### src/rtl/sd_pkg.sv
// Shared definitions for the SD card SPI-mode initialisation sequencer:
// command indices, FSM states, error codes, R1 bit names and fixed CRCs.
package sd_pkg;

    typedef enum logic [3:0] {
        ST_IDLE,
        ST_PWR_WAIT,
        ST_DUMMY,
        ST_CMD0,
        ST_CMD8,
        ST_CMD55,
        ST_ACMD41,
        ST_POLL_GAP,
        ST_CMD58,
        ST_FAST,
        ST_READY,
        ST_ERROR
    } sd_state_e;

    localparam logic [5:0] CMD_GO_IDLE      = 6'd0;
    localparam logic [5:0] CMD_SEND_IF_COND = 6'd8;
    localparam logic [5:0] CMD_APP_CMD      = 6'd55;
    localparam logic [5:0] ACMD_SEND_OP     = 6'd41;
    localparam logic [5:0] CMD_READ_OCR     = 6'd58;

    localparam logic [2:0] ERR_NONE        = 3'd0;
    localparam logic [2:0] ERR_CMD0        = 3'd1;
    localparam logic [2:0] ERR_CMD8        = 3'd2;
    localparam logic [2:0] ERR_CMD55       = 3'd3;
    localparam logic [2:0] ERR_ACMD41_TMO  = 3'd4;
    localparam logic [2:0] ERR_CMD58       = 3'd5;
    localparam logic [2:0] ERR_ENG_TIMEOUT = 3'd6;

    localparam int R1_IDLE_BIT        = 0;
    localparam int R1_ILLEGAL_CMD_BIT = 2;

    // R1 patterns the sequencer recognises: "ready", "in idle", "idle + illegal command"
    localparam logic [7:0] R1_READY   = 8'h00;
    localparam logic [7:0] R1_IN_IDLE = 8'(1 << R1_IDLE_BIT);
    localparam logic [7:0] R1_ILLEGAL = 8'((1 << R1_IDLE_BIT) | (1 << R1_ILLEGAL_CMD_BIT));

    localparam logic [6:0] CRC_CMD0  = 7'h4A;
    localparam logic [6:0] CRC_CMD8  = 7'h43;
    localparam logic [6:0] CRC_OTHER = 7'h7F;

    localparam logic [31:0] ARG_CMD8       = 32'h0000_01AA;
    localparam logic [31:0] ARG_ACMD41_HCS = 32'h4000_0000;

    // States in which a transaction is requested from the SPI engine
    function automatic logic is_eng_state(input sd_state_e s);
        return (s inside {ST_DUMMY, ST_CMD0, ST_CMD8, ST_CMD55, ST_ACMD41, ST_CMD58});
    endfunction

endpackage

### src/rtl/sd_wait_timer.sv
// Loadable down-counter with a done flag; shared by the power-up wait
// and the gap between ACMD41 polling iterations.
module sd_wait_timer #(
    parameter int WIDTH = 17
) (
    input  logic             clk,
    input  logic             rst_n,
    input  logic             load,
    input  logic [WIDTH-1:0] load_val,
    output logic             done
);

    logic [WIDTH-1:0] cnt_q;
    logic [WIDTH-1:0] cnt_d;

    // Load takes priority; otherwise count down and hold at zero
    always_comb begin
        cnt_d = cnt_q;
        if (load) begin
            cnt_d = load_val;
        end else if (cnt_q != '0) begin
            cnt_d = cnt_q - 1'b1;
        end
    end

    // Counter register
    always_ff @(posedge clk or negedge rst_n) begin
        if (!rst_n) begin
            cnt_q <= '0;
        end else begin
            cnt_q <= cnt_d;
        end
    end

    assign done = (cnt_q == '0) && !load;

endmodule

### src/rtl/sd_init_sequencer.sv
// SD card SPI-mode power-up/initialisation controller. Issues one command
// at a time to the bit-level engine and interprets the responses.
module sd_init_sequencer
    import sd_pkg::*;
#(
    parameter int CLK_HZ          = 100000000,
    parameter int PWR_WAIT_CYCLES = CLK_HZ / 1000,
    parameter int CMD0_RETRIES    = 10,
    parameter int ACMD41_RETRIES  = 1000,
    parameter int POLL_GAP_CYCLES = 10000
) (
    input  logic        clk,
    input  logic        rst_n,
    input  logic        start,
    output logic        busy,
    output logic        init_done,
    output logic        init_error,
    output logic [2:0]  err_code,
    output logic        card_v2,
    output logic        card_hc,
    output logic        clk_fast,
    output logic        cs_n,
    output logic        eng_req,
    output logic        eng_op,
    output logic [5:0]  eng_cmd,
    output logic [31:0] eng_arg,
    output logic [6:0]  eng_crc,
    output logic        eng_resp_len,
    input  logic        eng_done,
    input  logic        eng_timeout,
    input  logic [39:0] eng_resp
);

    localparam int TIMER_MAX = (PWR_WAIT_CYCLES > POLL_GAP_CYCLES) ? PWR_WAIT_CYCLES : POLL_GAP_CYCLES;
    localparam int TIMER_W   = (TIMER_MAX < 1) ? 1 : $clog2(TIMER_MAX + 1);
    localparam int C0_W      = $clog2(CMD0_RETRIES + 2);
    localparam int A41_W     = $clog2(ACMD41_RETRIES + 2);

    sd_state_e          state_q, state_d;
    logic [2:0]         err_q, err_d;
    logic               v2_q, v2_d, hc_q, hc_d;
    logic [C0_W-1:0]    c0_cnt_q, c0_cnt_d;
    logic [A41_W-1:0]   a41_cnt_q, a41_cnt_d;
    logic               busy_q, busy_d, done_q, done_d, error_q, error_d;
    logic               cs_n_q, cs_n_d, fast_q, fast_d;
    logic               req_q, req_d, op_q, op_d, len_q, len_d;
    logic [5:0]         cmd_q, cmd_d;
    logic [31:0]        arg_q, arg_d;
    logic [6:0]         crc_q, crc_d;
    logic               timer_load, timer_done;
    logic [TIMER_W-1:0] timer_val;
    logic               resp_ok;
    logic [7:0]         r1;
    logic               unused_resp;

    assign resp_ok     = req_q && eng_done;
    assign r1          = eng_resp[39:32];
    assign unused_resp = ^{eng_resp[31], eng_resp[29:12]};

    sd_wait_timer #(.WIDTH(TIMER_W)) u_timer (
        .clk      (clk),
        .rst_n    (rst_n),
        .load     (timer_load),
        .load_val (timer_val),
        .done     (timer_done)
    );

    // Next-state logic: sequencing, retry counting and response decoding
    always_comb begin
        state_d    = state_q;
        err_d      = err_q;
        v2_d       = v2_q;
        hc_d       = hc_q;
        c0_cnt_d   = c0_cnt_q;
        a41_cnt_d  = a41_cnt_q;
        timer_load = 1'b0;
        timer_val  = '0;
        case (state_q)
            ST_IDLE, ST_READY, ST_ERROR: begin
                if (start) begin
                    state_d    = ST_PWR_WAIT;
                    err_d      = ERR_NONE;
                    v2_d       = 1'b0;
                    hc_d       = 1'b0;
                    c0_cnt_d   = '0;
                    a41_cnt_d  = '0;
                    timer_load = 1'b1;
                    timer_val  = TIMER_W'(PWR_WAIT_CYCLES);
                end
            end
            ST_PWR_WAIT: if (timer_done) state_d = ST_DUMMY;
            ST_DUMMY:    if (resp_ok) state_d = ST_CMD0;
            ST_CMD0: begin
                if (resp_ok) begin
                    if (!eng_timeout && r1 == R1_IN_IDLE) begin
                        state_d = ST_CMD8;
                    end else if (c0_cnt_q >= C0_W'(CMD0_RETRIES - 1)) begin
                        state_d = ST_ERROR;
                        err_d   = ERR_CMD0;
                    end else if (c0_cnt_q != '1) begin
                        c0_cnt_d = c0_cnt_q + 1'b1;
                    end
                end
            end
            ST_CMD8: begin
                if (resp_ok) begin
                    if (eng_timeout) begin
                        state_d = ST_ERROR;
                        err_d   = ERR_ENG_TIMEOUT;
                    end else if (r1 == R1_IN_IDLE && eng_resp[11:0] == ARG_CMD8[11:0]) begin
                        v2_d    = 1'b1;
                        state_d = ST_CMD55;
                    end else if (r1 == R1_ILLEGAL) begin
                        v2_d    = 1'b0;
                        state_d = ST_CMD55;
                    end else begin
                        state_d = ST_ERROR;
                        err_d   = ERR_CMD8;
                    end
                end
            end
            ST_CMD55: begin
                if (resp_ok) begin
                    if (eng_timeout) begin
                        state_d = ST_ERROR;
                        err_d   = ERR_ENG_TIMEOUT;
                    end else if (r1 == R1_READY || r1 == R1_IN_IDLE) begin
                        state_d = ST_ACMD41;
                    end else begin
                        state_d = ST_ERROR;
                        err_d   = ERR_CMD55;
                    end
                end
            end
            ST_ACMD41: begin
                if (resp_ok) begin
                    if (eng_timeout) begin
                        state_d = ST_ERROR;
                        err_d   = ERR_ENG_TIMEOUT;
                    end else if (r1 == R1_READY) begin
                        state_d = v2_q ? ST_CMD58 : ST_FAST;
                    end else if (r1 == R1_IN_IDLE) begin
                        if (a41_cnt_q >= A41_W'(ACMD41_RETRIES - 1)) begin
                            state_d = ST_ERROR;
                            err_d   = ERR_ACMD41_TMO;
                        end else begin
                            state_d    = ST_POLL_GAP;
                            timer_load = 1'b1;
                            timer_val  = TIMER_W'(POLL_GAP_CYCLES);
                            if (a41_cnt_q != '1) a41_cnt_d = a41_cnt_q + 1'b1;
                        end
                    end else begin
                        state_d = ST_ERROR;
                        err_d   = ERR_CMD55;
                    end
                end
            end
            ST_POLL_GAP: if (timer_done) state_d = ST_CMD55;
            ST_CMD58: begin
                if (resp_ok) begin
                    if (eng_timeout) begin
                        state_d = ST_ERROR;
                        err_d   = ERR_ENG_TIMEOUT;
                    end else if (r1 == R1_READY) begin
                        hc_d    = eng_resp[30];
                        state_d = ST_FAST;
                    end else begin
                        state_d = ST_ERROR;
                        err_d   = ERR_CMD58;
                    end
                end
            end
            ST_FAST: state_d = ST_READY;
            default: state_d = ST_IDLE;
        endcase
    end

    // Registered outputs: status follows the next state, engine fields follow the current state
    always_comb begin
        busy_d  = !(state_d inside {ST_IDLE, ST_READY, ST_ERROR});
        done_d  = (state_d == ST_READY);
        error_d = (state_d == ST_ERROR);
        cs_n_d  = (state_d inside {ST_IDLE, ST_PWR_WAIT, ST_DUMMY, ST_ERROR});
        fast_d  = (state_d inside {ST_FAST, ST_READY});
        req_d   = is_eng_state(state_q) && !resp_ok;
        op_d    = (state_q == ST_DUMMY);
        len_d   = (state_q inside {ST_CMD8, ST_CMD58});
        cmd_d   = CMD_GO_IDLE;
        arg_d   = '0;
        crc_d   = CRC_OTHER;
        case (state_q)
            ST_CMD0:   crc_d = CRC_CMD0;
            ST_CMD8: begin
                cmd_d = CMD_SEND_IF_COND;
                arg_d = ARG_CMD8;
                crc_d = CRC_CMD8;
            end
            ST_CMD55:  cmd_d = CMD_APP_CMD;
            ST_ACMD41: begin
                cmd_d = ACMD_SEND_OP;
                arg_d = v2_q ? ARG_ACMD41_HCS : '0;
            end
            ST_CMD58:  cmd_d = CMD_READ_OCR;
            default:   cmd_d = CMD_GO_IDLE;
        endcase
    end

    // State, counters and output registers
    always_ff @(posedge clk or negedge rst_n) begin
        if (!rst_n) begin
            state_q   <= ST_IDLE;
            err_q     <= ERR_NONE;
            v2_q      <= 1'b0;
            hc_q      <= 1'b0;
            c0_cnt_q  <= '0;
            a41_cnt_q <= '0;
            busy_q    <= 1'b0;
            done_q    <= 1'b0;
            error_q   <= 1'b0;
            cs_n_q    <= 1'b1;
            fast_q    <= 1'b0;
            req_q     <= 1'b0;
            op_q      <= 1'b0;
            len_q     <= 1'b0;
            cmd_q     <= '0;
            arg_q     <= '0;
            crc_q     <= '0;
        end else begin
            state_q   <= state_d;
            err_q     <= err_d;
            v2_q      <= v2_d;
            hc_q      <= hc_d;
            c0_cnt_q  <= c0_cnt_d;
            a41_cnt_q <= a41_cnt_d;
            busy_q    <= busy_d;
            done_q    <= done_d;
            error_q   <= error_d;
            cs_n_q    <= cs_n_d;
            fast_q    <= fast_d;
            req_q     <= req_d;
            op_q      <= op_d;
            len_q     <= len_d;
            cmd_q     <= cmd_d;
            arg_q     <= arg_d;
            crc_q     <= crc_d;
        end
    end

    assign busy         = busy_q;
    assign init_done    = done_q;
    assign init_error   = error_q;
    assign err_code     = err_q;
    assign card_v2      = v2_q;
    assign card_hc      = hc_q;
    assign clk_fast     = fast_q;
    assign cs_n         = cs_n_q;
    assign eng_req      = req_q;
    assign eng_op       = op_q;
    assign eng_cmd      = cmd_q;
    assign eng_arg      = arg_q;
    assign eng_crc      = crc_q;
    assign eng_resp_len = len_q;

endmodule

### config.mk
export PLATFORM = ihp-sg13g2
export DESIGN_NAME = sd_init_sequencer
export DESIGN_NICKNAME = d
export VERILOG_FILES = /design/src/rtl/sd_pkg.sv /design/src/rtl/sd_wait_timer.sv /design/src/rtl/sd_init_sequencer.sv
export SDC_FILE = /design/constraint.sdc
export NUM_CORES = 1
export LEC_CHECK = 0
export BUFFER_PORTS_ARGS = -buffer_cell sg13g2_buf_1
export CAP_MARGIN = 15
export CELL_PAD_IN_SITES_DETAIL_PLACEMENT = 0
export CELL_PAD_IN_SITES_GLOBAL_PLACEMENT = 1
export CORE_MARGIN = 24
export CORE_UTILIZATION = 42
export CTS_CLUSTER_DIAMETER = 40
export DETAILED_ROUTE_END_ITERATION = 7
export PLACE_DENSITY = 0.83
export SYNTH_ARGS = -nofsm -noshare
export SYNTH_HDL_FRONTEND = slang
export SYNTH_HIERARCHICAL = 1
export SYNTH_SLANG_ARGS = --single-unit
### constraint.sdc
create_clock -name clk -period 2.9 [get_ports clk]
set_clock_uncertainty 0.2 [all_clocks]
set_input_delay 0.29 -clock clk [delete_from_list [all_inputs] [get_ports clk]]
set_output_delay 0.29 -clock clk [all_outputs]
set_load 0.01 [all_outputs]
# ---- Yosys cells after proc, flatten, opt, wreduce, memory -nomap -nowiden
# Index checks and enable logic that the tools add are counted.
dict set report classes {
  addsub 3
  order_cmp 2
  muxes 88
  n_reduce_logical 32
  n_eq_ne 46
}
# op count
set ops {}
lappend ops {{4-bit 2-to-1 mux} 25}
lappend ops {{10-bit 2-to-1 mux} 7}
lappend ops {{14-bit 2-to-1 mux} 5}
lappend ops {{31-bit one-hot mux with 2 select lines} 1}
lappend ops {{3-bit 2-to-1 mux} 19}
lappend ops {{17-bit 2-to-1 mux} 3}
lappend ops {{4-bit one-hot mux with 10 select lines} 1}
lappend ops {{2-bit inequality test, second input constant} 18}
lappend ops {{17-bit one-hot mux with 2 select lines} 1}
lappend ops {{31-bit 2-to-1 mux} 1}
lappend ops {{4-bit == test, second input constant} 7}
lappend ops {{6-bit one-hot mux with 4 select lines} 1}
lappend ops {{10-bit one-hot mux with 2 select lines} 1}
lappend ops {{3-bit inequality test, second input constant} 6}
lappend ops {{3-bit one-hot mux with 6 select lines} 1}
lappend ops {{17-bit zero test} 1}
lappend ops {{17-bit nonzero test} 1}
lappend ops {{17-bit by 1-bit subtractor with 17-bit output, second input constant} 1}
lappend ops {{4-bit by 3-bit == test with 1-bit output, second input constant} 4}
lappend ops {{1-bit 2-to-1 mux} 15}
lappend ops {{15-bit AND reduction} 1}
lappend ops {{2-bit nonzero test} 7}
lappend ops {{12-bit by 9-bit == test with 1-bit output, second input constant} 1}
lappend ops {{4-bit by 2-bit == test with 1-bit output, second input constant} 3}
lappend ops {{25 further kinds} 40}
dict set report totals {
  output_inout_bits 58
  in_bits 45
  register_bits 93
  word_cells 189
}

# ---- Logic depth before layout (Yosys ltp)
# Gate-level depths: netlist of the first run.
dict set report logic_depth {
  depth_word 14
  mapped_depth 19
  ltp_nobuf 15
}

# ---- Cells and area by module
# Netlist of the first run, hierarchy kept.
# mod area_each_um2 cells_per_inst instances seq_area_each_um2
set modules_own_cells {}
lappend modules_own_cells {sd_init_sequencer 4608.3 314 1 2057.5}
lappend modules_own_cells {sd_wait_timer 1903.3 128 1 832.8}

# ---- Least setup slack after synthesis of the first run
# Ideal clock, no wire load.
dict set report synth_path {
  kind {in2reg}
  from {input eng_resp[33]}
  to {register cs_n_q, in the netlist cs_n}
  t_required_ns 2.577
  path_slack_ns 0.485
  setup_time_ns 0.123
  path_buffers 2
  t_arrival_ns 2.092
  path_stages 17
  cell_sequence {nor4_2 > nand3_1 > a21oi_2 > a21oi_2 > inv_1 > buf_1 > inv_1 > and4_1 > buf_8 > nor3_1 > a21o_1 > a221oi_1 > nor2_1 > nor3_2 > inv_2 > mux2_2 > a21oi_2}
}
dict set report synth_via {
  elab_chain_cells 12
  elab_cells_between_ends 37
  classes_between {eq/ne: 5; mux: 24; reduce/logical: 8}
}
# item line
set synth_lines {}
lappend synth_lines {{from (decl)} sd_init_sequencer.sv:31} ;# input logic [39:0] eng_resp
lappend synth_lines {{8-bit by 1-bit == test with 1-bit output} sd_init_sequencer.sv:142} ;# end else if (r1 == R1_IN_IDLE) begin
lappend synth_lines {{1-bit 2-to-1 mux} sd_init_sequencer.sv:142}
lappend synth_lines {{1-bit 2-to-1 mux (*)} sd_init_sequencer.sv:140} ;# end else if (r1 == R1_READY) begin
lappend synth_lines {{1-bit 2-to-1 mux (*)} sd_init_sequencer.sv:137} ;# if (eng_timeout) begin
lappend synth_lines {{1-bit 2-to-1 mux (*)} sd_init_sequencer.sv:136} ;# if (resp_ok) begin
lappend synth_lines {{1-bit one-hot mux with 2 select lines (*)} sd_init_sequencer.sv:78} ;# case (state_q)
lappend synth_lines {{via timer_load} sd_init_sequencer.sv:50} ;# logic timer_load, timer_done;
lappend synth_lines {{1-bit zero test (*)} sd_wait_timer.sv:35} ;# assign done = (cnt_q == '0) && !load;
lappend synth_lines {{1-bit logical AND (*)} sd_wait_timer.sv:35}
lappend synth_lines {{via timer_done} sd_init_sequencer.sv:50}
lappend synth_lines {{4-bit 2-to-1 mux (on tied branches)} {sd_init_sequencer.sv:158, sd_init_sequencer.sv:91}}
lappend synth_lines {{4-bit one-hot mux with 10 select lines (*)} sd_init_sequencer.sv:78}
lappend synth_lines {{via state_d[0]} sd_init_sequencer.sv:39} ;# sd_state_e state_q, state_d;
lappend synth_lines {{4-bit by 1-bit == test with 1-bit output (tied with other cells)} sd_init_sequencer.sv:183} ;# cs_n_d = (state_d inside {ST_IDLE, ST_PWR_WAIT, ST_DUMMY, ST_ERROR});
lappend synth_lines {{4-bit nonzero test (*)} sd_init_sequencer.sv:183}
lappend synth_lines {{to (signal assigned)} sd_init_sequencer.sv:238} ;# cs_n_q <= cs_n_d;
lappend synth_lines {{to (decl)} sd_init_sequencer.sv:45} ;# logic cs_n_q, cs_n_d, fast_q, fast_d;
# Mark *: on every way through the listed nets, which the timed path passes. The rest lies on a longest branch.
# A chain may end at the register's enable or synchronous reset.

# ---- Worst setup path after layout of the first run
dict set report layout_path {
  from {register state_q[3]}
  to {register fast_q, in the netlist clk_fast}
}
dict set report layout_via {
  elab_chain_cells 9
  elab_cells_between_ends 31
  classes_between {eq/ne: 13; mux: 13; reduce/logical: 5}
}
# item line
set layout_lines {}
lappend layout_lines {{from (decl)} sd_init_sequencer.sv:39}
lappend layout_lines {{from (signal assigned)} sd_init_sequencer.sv:229} ;# state_q <= state_d;
lappend layout_lines {{4-bit == test or 4-bit zero test (tied branches)} sd_init_sequencer.sv:78}
lappend layout_lines {{3-bit OR reduction} sd_init_sequencer.sv:78}
lappend layout_lines {{1-bit one-hot mux with 2 select lines (*)} sd_init_sequencer.sv:78}
lappend layout_lines {{via timer_load} sd_init_sequencer.sv:50}
lappend layout_lines {{1-bit zero test (*)} sd_wait_timer.sv:35}
lappend layout_lines {{1-bit logical AND (*)} sd_wait_timer.sv:35}
lappend layout_lines {{via timer_done} sd_init_sequencer.sv:50}
lappend layout_lines {{4-bit 2-to-1 mux (on tied branches)} {sd_init_sequencer.sv:158, sd_init_sequencer.sv:91}}
lappend layout_lines {{4-bit one-hot mux with 10 select lines (*)} sd_init_sequencer.sv:78}
lappend layout_lines {{4-bit == test (*)} --}
lappend layout_lines {{via done_d} sd_init_sequencer.sv:44} ;# logic busy_q, busy_d, done_q, done_d, error_q, error_d;
lappend layout_lines {{2-bit nonzero test (*)} sd_init_sequencer.sv:184} ;# fast_d = (state_d inside {ST_FAST, ST_READY});
lappend layout_lines {{via fast_d} sd_init_sequencer.sv:45}
lappend layout_lines {{to (signal assigned)} sd_init_sequencer.sv:239} ;# fast_q <= fast_d;
lappend layout_lines {{to (decl)} sd_init_sequencer.sv:45}
# Marks and branches as above.

==> results of run 1 <==
-- final timing paths --
check	start	endpoint	slack [ns]
worst max register to register	state_q[3]	clk_fast	0.31
min in group asynchronous	rst_n	state_q[1]	0.04
worst max-delay path	state_q[3]	clk_fast	0.31
worst min-delay path	eng_resp[34]	card_v2	0.02
worst min register to register	a41_cnt_q[9]	a41_cnt_q[9]	0.09
max in group asynchronous	rst_n	u_timer/cnt_q[5]	1.73
-- synthesized netlist by cell type, types with 7 or more instances --
cell / n
nand2b_1: 12
nor4_1: 8
dfrbpq_1: 59
nor2_1: 42
and2_1: 9
a221oi_1: 8
a21oi_1: 30
or2_1: 11
inv_1: 24
buf_1: 45
xnor2_1: 7
nor2b_1: 13
nor3_1: 18
nand3_1: 18
nand2_1: 40
o21ai_1: 26
-- logic make-up (layout without fill, tap and decap cells) --
logic type	Yosys count	after routing
simple gates	205	205
other cells	2	35
compound gates	80	80
xor+xnor	11	11
buf+inv	80	138
flops	59	59
mux	5	5
-- critical path, stage by stage, from the launching register on --
cell,delay (ns)
dfrbpq_1,0.26
buf_1,0.16
or3_1,0.11
a21oi_1,0.07
and2_1,0.13
a21oi_2,0.17
inv_1,0.11
inv_1,0.06
and4_1,0.23
nand3_1,0.11
o21ai_1,0.06
nand2_1,0.07
a221oi_1,0.36
a21o_2,0.19
a21oi_2,0.07
nand2b_1,0.10
-- flip-flops by register name, summed over array words and instances (netlist names) --
name / cells
cs_n: 1
c0_cnt_q: 4
eng_resp_len: 1
eng_cmd: 5
clk_fast: 1
eng_req: 1
busy: 1
u_timer/cnt_q: 17
init_error: 1
eng_arg: 2
card_hc: 1
err_code: 3
eng_crc: 4
card_v2: 1
state_q: 4
init_done: 1
a41_cnt_q: 10
eng_op: 1
-- repair_timing --
action,in CTS,in global routing
resized for setup,0,0
hold buffers,1,0
endpoints found under the hold margin,1,0
-- cell type report --
| cell class | instances | area [µm²] |
|---|---|---|
| sequential | 59 | 2890 |
| clock buffer | 17 | 391.9 |
| inverter | 27 | 156.0 |
| tie | 35 | 254.0 |
| timing repair buffer | 89 | 655.0 |
| fill | 920 | 7680 |
| clock inverter | 5 | 27.22 |
| multi-input combinational | 301 | 2983 |
-- power breakdown --
| part | internal (mW) | switching [mW] |
|---|---|---|
| clock | 0.420 | 0.235 |
| combinational | 0.326 | 0.454 |
| sequential | 1.42 | 0.121 |
| total | 2.16 | 0.809 |
-- layer usage --
metal / part of all wire [%] / GRT usage (%) / vias to the layer above
Metal2: 49 / 14.99 / 1452
Metal1: - / - / 1665
Metal3: 49 / 10.90 / 65
Metal4: 2.0 / 0.04597 / 0
Metal5: 0 / 0 / -
-- stage by stage --
stage	utilization, %	setup slack [ns]
global route	48.93	0.1036
CTS	48.93	0.3466
global placement	46.03	0.3066
finish	48.93	0.3088
detailed placement	46.03	0.2789
floorplan	-	0.4849
==> results.sh, run 1 <==
export IMPL_hp_class="input pin to flip-flop"
export IMPL_synth_compound_area_share_pct=12.70
export IMPL_holdWs_ns=0.02014
export IMPL_vdd_drop_max_mv=5.576
export IMPL_antenna_found_initial=0
export IMPL_vias_per_cell=5.970
export IMPL_rr_worst_depth=15
export IMPL_synth_avg_cell_area_um2=14.73
export IMPL_tap_cell_count=0
export IMPL_htreeDepth=4
export IMPL_setup_viol=0
export IMPL_finalHoldViolations=0
export IMPL_drv_slew=0
export IMPL_clockBufferDepth=2
export IMPL_cts_buffers=17
export IMPL_min_period_over_period_pct=89.35
export IMPL_cp_max_fo=7
export IMPL_io_pins=103
export IMPL_critPathKind="flip-flop to flip-flop"
export IMPL_cts_clk_slew_worst_paths_ns=0.03
export IMPL_wl_per_cell_um=25.39
export IMPL_placed_cell_area_um2=6922
export IMPL_max_freq_ghz=0.3859
export IMPL_final_nets=575
export IMPL_cp_required_ns=2.92
export IMPL_ys_warnings_count=4
export IMPL_die_area_um2=29760
export IMPL_ys_ff_latch=59
export IMPL_dp_cells=510
export IMPL_num_rows=32
export IMPL_portBuffers=57
export IMPL_root_buffer="buf_4"
export IMPL_dr_wl_metal4_um=273
export IMPL_muxShareOfSynthArea_pct=1.421
export IMPL_place_congestion=0.5268
export IMPL_drc_errors=0
export IMPL_die_x_um=172.5
export IMPL_synth_cell_type_count=42
export IMPL_p_total_mw=2.974
export IMPL_violations="max-fanout violations"
export IMPL_fin_cells=533
export IMPL_synth_top_cell_by_area="dfrbpq_1"
export IMPL_drt_iter0_drc=179
export IMPL_layout_drive_gt1_share_pct=7.317
export IMPL_rsz0062_at_grt="false"
export IMPL_status="finished, violations left"
export IMPL_cts_setup_buffers=0
export IMPL_final_antenna_net_count=0
export IMPL_grt_overflow=0
export IMPL_synth_comb_area_leader="simple AND/OR/NAND/NOR gates"
export IMPL_ys_top_cells_by_area="dfrbpq_1 44%, buf_1 5.0%, nor2_1 4.7%"
export IMPL_netlist_instances=442
export IMPL_n_antenna_cell=0
export IMPL_grt_max_degree=17
export IMPL_synth_xor_area_share_pct=2.452
export IMPL_clock_sinks=59
export IMPL_tightest_slew_ns=0.3950
export IMPL_powerDensity_nw_per_um2=404.2
export IMPL_drt_wl_total_mm=13.53
export IMPL_vias=3182
export IMPL_fp_dieH_um=172.5
export IMPL_grt_pass1_vias=3299
export IMPL_tns_ns=0
export IMPL_final_common_cell="buf_1"
export IMPL_yosysTopAreaCellShare_pct=44.39
export IMPL_grt_pass1_wl_mm=21.32
export IMPL_end_kind="flip-flop"
export IMPL_synthSimpleGateAreaFrac_pct=29.23
export IMPL_slew_headroom_pct=84.25
export IMPL_grt_util_all_layers_pct=6.377
export IMPL_core_area_um2=15040
export IMPL_post_route_min_period_ns=2.591
export IMPL_p_leak_nw=506.4
export IMPL_maxCapViolCount=0
export IMPL_hpwl_mm=10.86
export IMPL_start_util_pct=43.30
export IMPL_ys_seq_area_share_pct=44.39
export IMPL_cts_tree="built"
export IMPL_cp_start_kind="flip-flop"
export IMPL_netlist_area_um2=6512
export IMPL_drv_fanout=1
export IMPL_ys_flop_type="dfrbpq_1"
export IMPL_wl_metal2_mm=6.580
export IMPL_cp_arrival_ns=2.61
export IMPL_insertion_delay_ns=0.33
export IMPL_stdcell_area_um2=7357
export IMPL_route_metal3_wl_mm=6.681
export IMPL_dr_pass1_iters=4
export IMPL_final_cell_mix="88 x buf_1, 59 x dfrbpq_1, 42 x nor2_1"
export IMPL_holdPathStages=2
export IMPL_area_delta_synth_final_pct=12.98
No activity file was read; power rests on OpenSTA's default activity.
==> inputs of run 2 (changes only) <==
--- a/config.mk
+++ b/config.mk
@@ -5,15 +5,17 @@
 export SDC_FILE = /design/constraint.sdc
 export NUM_CORES = 1
 export LEC_CHECK = 0
-export BUFFER_PORTS_ARGS = -buffer_cell sg13g2_buf_1
 export CAP_MARGIN = 15
 export CELL_PAD_IN_SITES_DETAIL_PLACEMENT = 0
 export CELL_PAD_IN_SITES_GLOBAL_PLACEMENT = 1
 export CORE_MARGIN = 24
-export CORE_UTILIZATION = 42
+export CORE_UTILIZATION = 46
 export CTS_CLUSTER_DIAMETER = 40
 export DETAILED_ROUTE_END_ITERATION = 7
-export PLACE_DENSITY = 0.83
+export DONT_BUFFER_PORTS = 1
+export PLACE_DENSITY = 0.78
+export RECOVER_POWER = 50
+export SKIP_CTS_REPAIR_TIMING = 1
 export SYNTH_ARGS = -nofsm -noshare
 export SYNTH_HDL_FRONTEND = slang
 export SYNTH_HIERARCHICAL = 1
==> results.sh, run 2 (synthesis results as in run 1) <==
export IMPL_status="finished, violations left"
export IMPL_violations="max-capacitance violations, max-fanout violations"
export IMPL_top_layer_used="Metal4"
export IMPL_cp_arrival_ns=2.56
export IMPL_grt_overflow=0
export IMPL_n_antenna_cell=0
export IMPL_finalHoldViolations=0
export IMPL_rsz0062_at_grt="false"
export IMPL_final_cell_mix="59 x dfrbpq_1, 42 x nor2_1, 40 x nand2_1"
export IMPL_dp_cells=444
export IMPL_setup_viol=0
export IMPL_max_freq_ghz=0.3914
export IMPL_maxCapViolCount=1
export IMPL_vdd_drop_max_mv=12.28
export IMPL_route_metal3_wl_mm=6.435
export IMPL_hp_class="input pin to flip-flop"
export IMPL_grt_util_all_layers_pct=6.243
export IMPL_hpwl_mm=9.422
export IMPL_die_x_um=167.0
export IMPL_num_rows=30
export IMPL_cts_tree="built"
export IMPL_drv_slew=0
export IMPL_p_leak_nw=432.4
export IMPL_portBuffers=0
export IMPL_layout_drive_gt1_share_pct=8.228
export IMPL_crit_family="simple AND/OR/NAND/NOR gates"
export IMPL_final_nets=516
export IMPL_post_route_min_period_ns=2.555
export IMPL_io_pins=103
export IMPL_cp_max_fo=8
export IMPL_vias=2934
export IMPL_insertion_delay_ns=0.33
export IMPL_fp_dieH_um=167.0
export IMPL_core_area_um2=13440
export IMPL_antenna_found_initial=0
export IMPL_tns_ns=0
export IMPL_wl_per_cell_um=26.31
export IMPL_crit_buf_inv=3
export IMPL_min_period_over_period_pct=88.11
export IMPL_cts_clk_slew_worst_paths_ns=0.03
export IMPL_dr_wl_metal4_um=281
export IMPL_grt_pass1_wl_mm=20.02
export IMPL_area_delta_synth_final_pct=7.244
export IMPL_largest_register_ffs=17
export IMPL_grt_pass1_vias=3114
export IMPL_place_congestion=0.5456
export IMPL_wl_metal2_mm=5.753
export IMPL_drt_wl_total_mm=12.47
export IMPL_drv_fanout=2
export IMPL_drc_errors=0
export IMPL_fillCellCount=785
export IMPL_final_antenna_net_count=0
export IMPL_cts_buffers=17
export IMPL_fin_cells=474
export IMPL_slowest_stage="and4_1"
export IMPL_tightest_slew_ns=1.594
export IMPL_critPathKind="flip-flop to flip-flop"
export IMPL_grt_max_degree=60
export IMPL_dr_pass1_iters=4
export IMPL_clock_sinks=59
export IMPL_start_util_pct=48.43
export IMPL_cp_required_ns=2.90
export IMPL_max_stage_delay_ns=0.28
export IMPL_slew_headroom_pct=36.42
export IMPL_clockBufferDepth=2
export IMPL_drt_iter0_drc=175
export IMPL_final_common_cell="dfrbpq_1"
export IMPL_regMostFlops="u_timer/cnt_q"
export IMPL_die_area_um2=27880
export IMPL_root_buffer="buf_4"
export IMPL_tap_cell_count=0
export IMPL_fin_util_pct=51.94
export IMPL_path_cells="nand2b_1, or2_1, nor2_1, a21oi_2, inv_1, inv_1, and4_1, nor3_1, a21o_1, a221oi_1, nor2_1, nor3_2, inv_2, mux2_2, a21oi_2"
export IMPL_cp_start_kind="flip-flop"
export IMPL_end_kind="flip-flop"
export IMPL_htreeDepth=4
export IMPL_powerDensity_nw_per_um2=420.1
export IMPL_vias_per_cell=6.190
-- run 2: cell types whose count changed in the layout (fill, tap and decap cells not counted) --
cell           previous run  this run
dlygate4sd3_1             1         7
buf_1                    88        23
-- run 2: through the flow --
step                worst slack, ns  hold WS (ns)  power (mW)  cell area [µm²]
floorplan                    0.4849       0.06788       2.131             6751
global placement             0.3165       0.07744       2.247             6443
detailed placement           0.2708       0.08089       2.262             6443
CTS                          0.3265       -0.1706       2.931             6862
global route                0.08159      0.004230       3.115             6984
finish                       0.3449       0.04170       2.934             6984
-- run 2: path summary, 6_finish.rpt --
kind,slack (ns),to,depth (start not counted),from
setup reg to reg,0.34,cs_n,15,state_q[0]
min in group asynchronous,1.67,u_timer/cnt_q[0],2,rst_n
setup / recovery,0.34,cs_n,15,state_q[0]
hold / removal,0.04,err_code[2],3,eng_timeout
hold reg to reg,0.09,a41_cnt_q[9],2,a41_cnt_q[9]
max in group asynchronous,0.77,u_timer/cnt_q[11],2,rst_n
-- run 2: metal layers --
metal   up-vias  global-route usage (%)
Metal4        0                 0.01590
Metal2     1321                   13.85
Metal3       60                   11.33
Metal1     1553                       -
Metal5        -                       0
-- run 2: worst min-delay path, stage by stage --
cell and delay (ns):
a21oi_1 0.07, o21ai_1 0.06, mux2_1 0.11
-- run 2: report_power, final --
part           switching, mW  total [mW]  internal [mW]
registers              0.143        1.57           1.42
logic                  0.408       0.712          0.303
clock network          0.237       0.657          0.419
total                  0.789        2.93           2.14
-- run 2: final cells by class --
type,count,area (µm²),area share [%]
inverters,27,156.0,2.234
repair buffers,30,281.2,4.027
clock buffers,17,391.9,5.612
multi-input cells,301,2983,42.71
tie cells,35,254.0,3.637
clock inverters,5,27.22,0.3897
flip-flops and latches,59,2890,41.39
==> inputs of run 3 (changes only) <==
--- a/config.mk
+++ b/config.mk
@@ -13,6 +13,7 @@
 export CTS_CLUSTER_DIAMETER = 40
 export DETAILED_ROUTE_END_ITERATION = 7
 export DONT_BUFFER_PORTS = 1
+export GPL_TIMING_DRIVEN = 0
 export PLACE_DENSITY = 0.78
 export RECOVER_POWER = 50
 export SKIP_CTS_REPAIR_TIMING = 1
==> results.sh, run 3 (synthesis results as in run 1) <==
export IMPL_p_leak_nw=413.3
export IMPL_rrSetupSlack_ns=0.18
export IMPL_drc_errors=0
export IMPL_min_from="eng_resp[9]"
export IMPL_worstReg2RegStart="state_q[1]"
export IMPL_violations="max-fanout violations"
export IMPL_drv_slew=0
export IMPL_cts_tree="built"
export IMPL_vias_per_cell=6.044
export IMPL_finalHoldViolations=0
export IMPL_holdPathStages=4
export IMPL_rr_worst_depth=21
export IMPL_vdd_drop_max_mv=9.210
export IMPL_crit_buf_inv=9
export IMPL_grt_overflow=0
export IMPL_antenna_found_initial=0
export IMPL_cp_arrival_ns=2.72
export IMPL_clock_sinks=59
export IMPL_fp_dieH_um=167.0
export IMPL_vias=3161
export IMPL_drv_fanout=3
export IMPL_num_rows=30
export IMPL_maxCapViolCount=0
export IMPL_grt_pass1_wl_mm=21.41
export IMPL_end_kind="flip-flop"
export IMPL_regMostFlops="u_timer/cnt_q"
export IMPL_powerDensity_nw_per_um2=408.7
export IMPL_crit_top_cell="buf_1"
export IMPL_wl_per_cell_um=26.16
export IMPL_start_util_pct=48.43
export IMPL_drt_wl_total_mm=13.68
export IMPL_cts_buffers=17
export IMPL_max_stage_delay_ns=0.20
export IMPL_root_buffer="buf_4"
export IMPL_max_freq_ghz=0.3677
export IMPL_insertion_delay_ns=0.33
export IMPL_grt_max_degree=60
export IMPL_fillCellCount=758
export IMPL_final_common_cell="buf_1"
export IMPL_cp_max_fo=8
export IMPL_layout_drive_gt1_share_pct=9.751
export IMPL_critPathKind="flip-flop to flip-flop"
export IMPL_p_total_mw=3.021
export IMPL_io_pins=103
export IMPL_dr_pass1_iters=4
export IMPL_largest_register_ffs=17
export IMPL_cts_clk_slew_worst_paths_ns=0.03
export IMPL_setup_viol=0
export IMPL_post_route_min_period_ns=2.720
export IMPL_grt_pass1_vias=3261
export IMPL_die_x_um=167.0
export IMPL_slowest_stage="dfrbpq_1"
export IMPL_hp_class="input pin to flip-flop"
export IMPL_tns_ns=0
export IMPL_final_cell_mix="64 x buf_1, 59 x dfrbpq_1, 42 x nor2_1"
export IMPL_slew_headroom_pct=59.15
export IMPL_stdcell_area_um2=7394
export IMPL_area_delta_synth_final_pct=13.54
export IMPL_crit_family="buffers and inverters"
export IMPL_min_to="card_v2"
export IMPL_drt_iter0_drc=243
export IMPL_cp_start_kind="flip-flop"
export IMPL_portBuffers=0
export IMPL_die_area_um2=27880
export IMPL_clockBufferDepth=2
export IMPL_htreeDepth=4
export IMPL_n_antenna_cell=0
export IMPL_cp_required_ns=2.90
export IMPL_final_antenna_net_count=0
export IMPL_tightest_slew_ns=1.024
export IMPL_placed_cell_area_um2=6875
export IMPL_status="finished, violations left"
export IMPL_tap_cell_count=0
export IMPL_core_area_um2=13440
export IMPL_place_congestion=0.5628
export IMPL_path_cells="buf_2, buf_2, or3_1, a21oi_1, and2_1, buf_1, a21oi_2, inv_1, buf_1, buf_1, inv_2, and4_1, buf_8, nor3_1, a21o_1, a221oi_1, nor2_1, nor3_2, inv_2, mux2_2, a21oi_2"
export IMPL_min_period_over_period_pct=93.79
export IMPL_r2r_end="cs_n"
export IMPL_final_nets=565
export IMPL_hpwl_mm=10.36
export IMPL_grt_util_all_layers_pct=6.651
[run 3: cell count changes in the layout (fill, tap and decap cells not counted), sizes merged]
cell	before	now
buf	40	92
dlygate4sd3	7	4
[run 3: worst register-to-register path, stage by stage (launching register included)]
cell and delay (ns):
dfrbpq_1 0.20, buf_2 0.11, buf_2 0.13, or3_1 0.10, a21oi_1 0.07, and2_1 0.09, buf_1 0.12, a21oi_2 0.11
inv_1 0.08, buf_1 0.08, buf_1 0.14, inv_2 0.08, and4_1 0.16, buf_8 0.09, nor3_1 0.04, a21o_1 0.11
a221oi_1 0.16, nor2_1 0.08, nor3_2 0.14, inv_2 0.07, mux2_2 0.16, a21oi_2 0.08
[run 3: how the worst max path moves through the flow]
stage / startpoint / to / cells after the start
global placement: eng_timeout / clk_fast / 17
CTS: state_q[0] / clk_fast / 21
detailed placement: eng_timeout / clk_fast / 20
finish: state_q[1] / cs_n / 21
global route: state_q[1] / cs_n / 21
floorplan: eng_resp[33] / cs_n / 17
[run 3: final cells by class]
type | instances | area (µm²) | share of cell area, %
multi-input cells | 301 | 2983 | 40.34
flip-flops and latches | 59 | 2890 | 39.09
plain buffers | 53 | 451.8 | 6.110
clock buffers | 17 | 391.9 | 5.301
tie cells | 35 | 254.0 | 3.436
repair buffers | 26 | 237.7 | 3.215
inverters | 27 | 157.9 | 2.135
clock inverters | 5 | 27.22 | 0.3681
[run 3: per-layer routing]
metal / up-vias / track usage, % / routed length [µm]
Metal1: 1648 / - / -
Metal2: 1446 / 14.57 / 6291
Metal3: 63 / 12.19 / 7086
Metal4: 4 / 0.04770 / 281
Metal5: - / 0 / 22
[run 3: through the flow]
stage | cells | setup WS, ns | hold slack (ns) | util, %
floorplan | 475 | 0.4849 | 0.06788 | -
global placement | 475 | -0.07915 | 0.07794 | 50.22
detailed placement | 492 | -0.4257 | 0.08673 | 51.13
CTS | 514 | -0.3296 | -0.1768 | 54.25
global route | 523 | -0.01082 | 0.01251 | 54.99
finish | 523 | 0.1802 | 0.03376 | 54.99
[run 3: power by group]
part / switching [mW] / internal, mW
registers: 0.128 / 1.42
clock network: 0.233 / 0.419
logic: 0.464 / 0.358
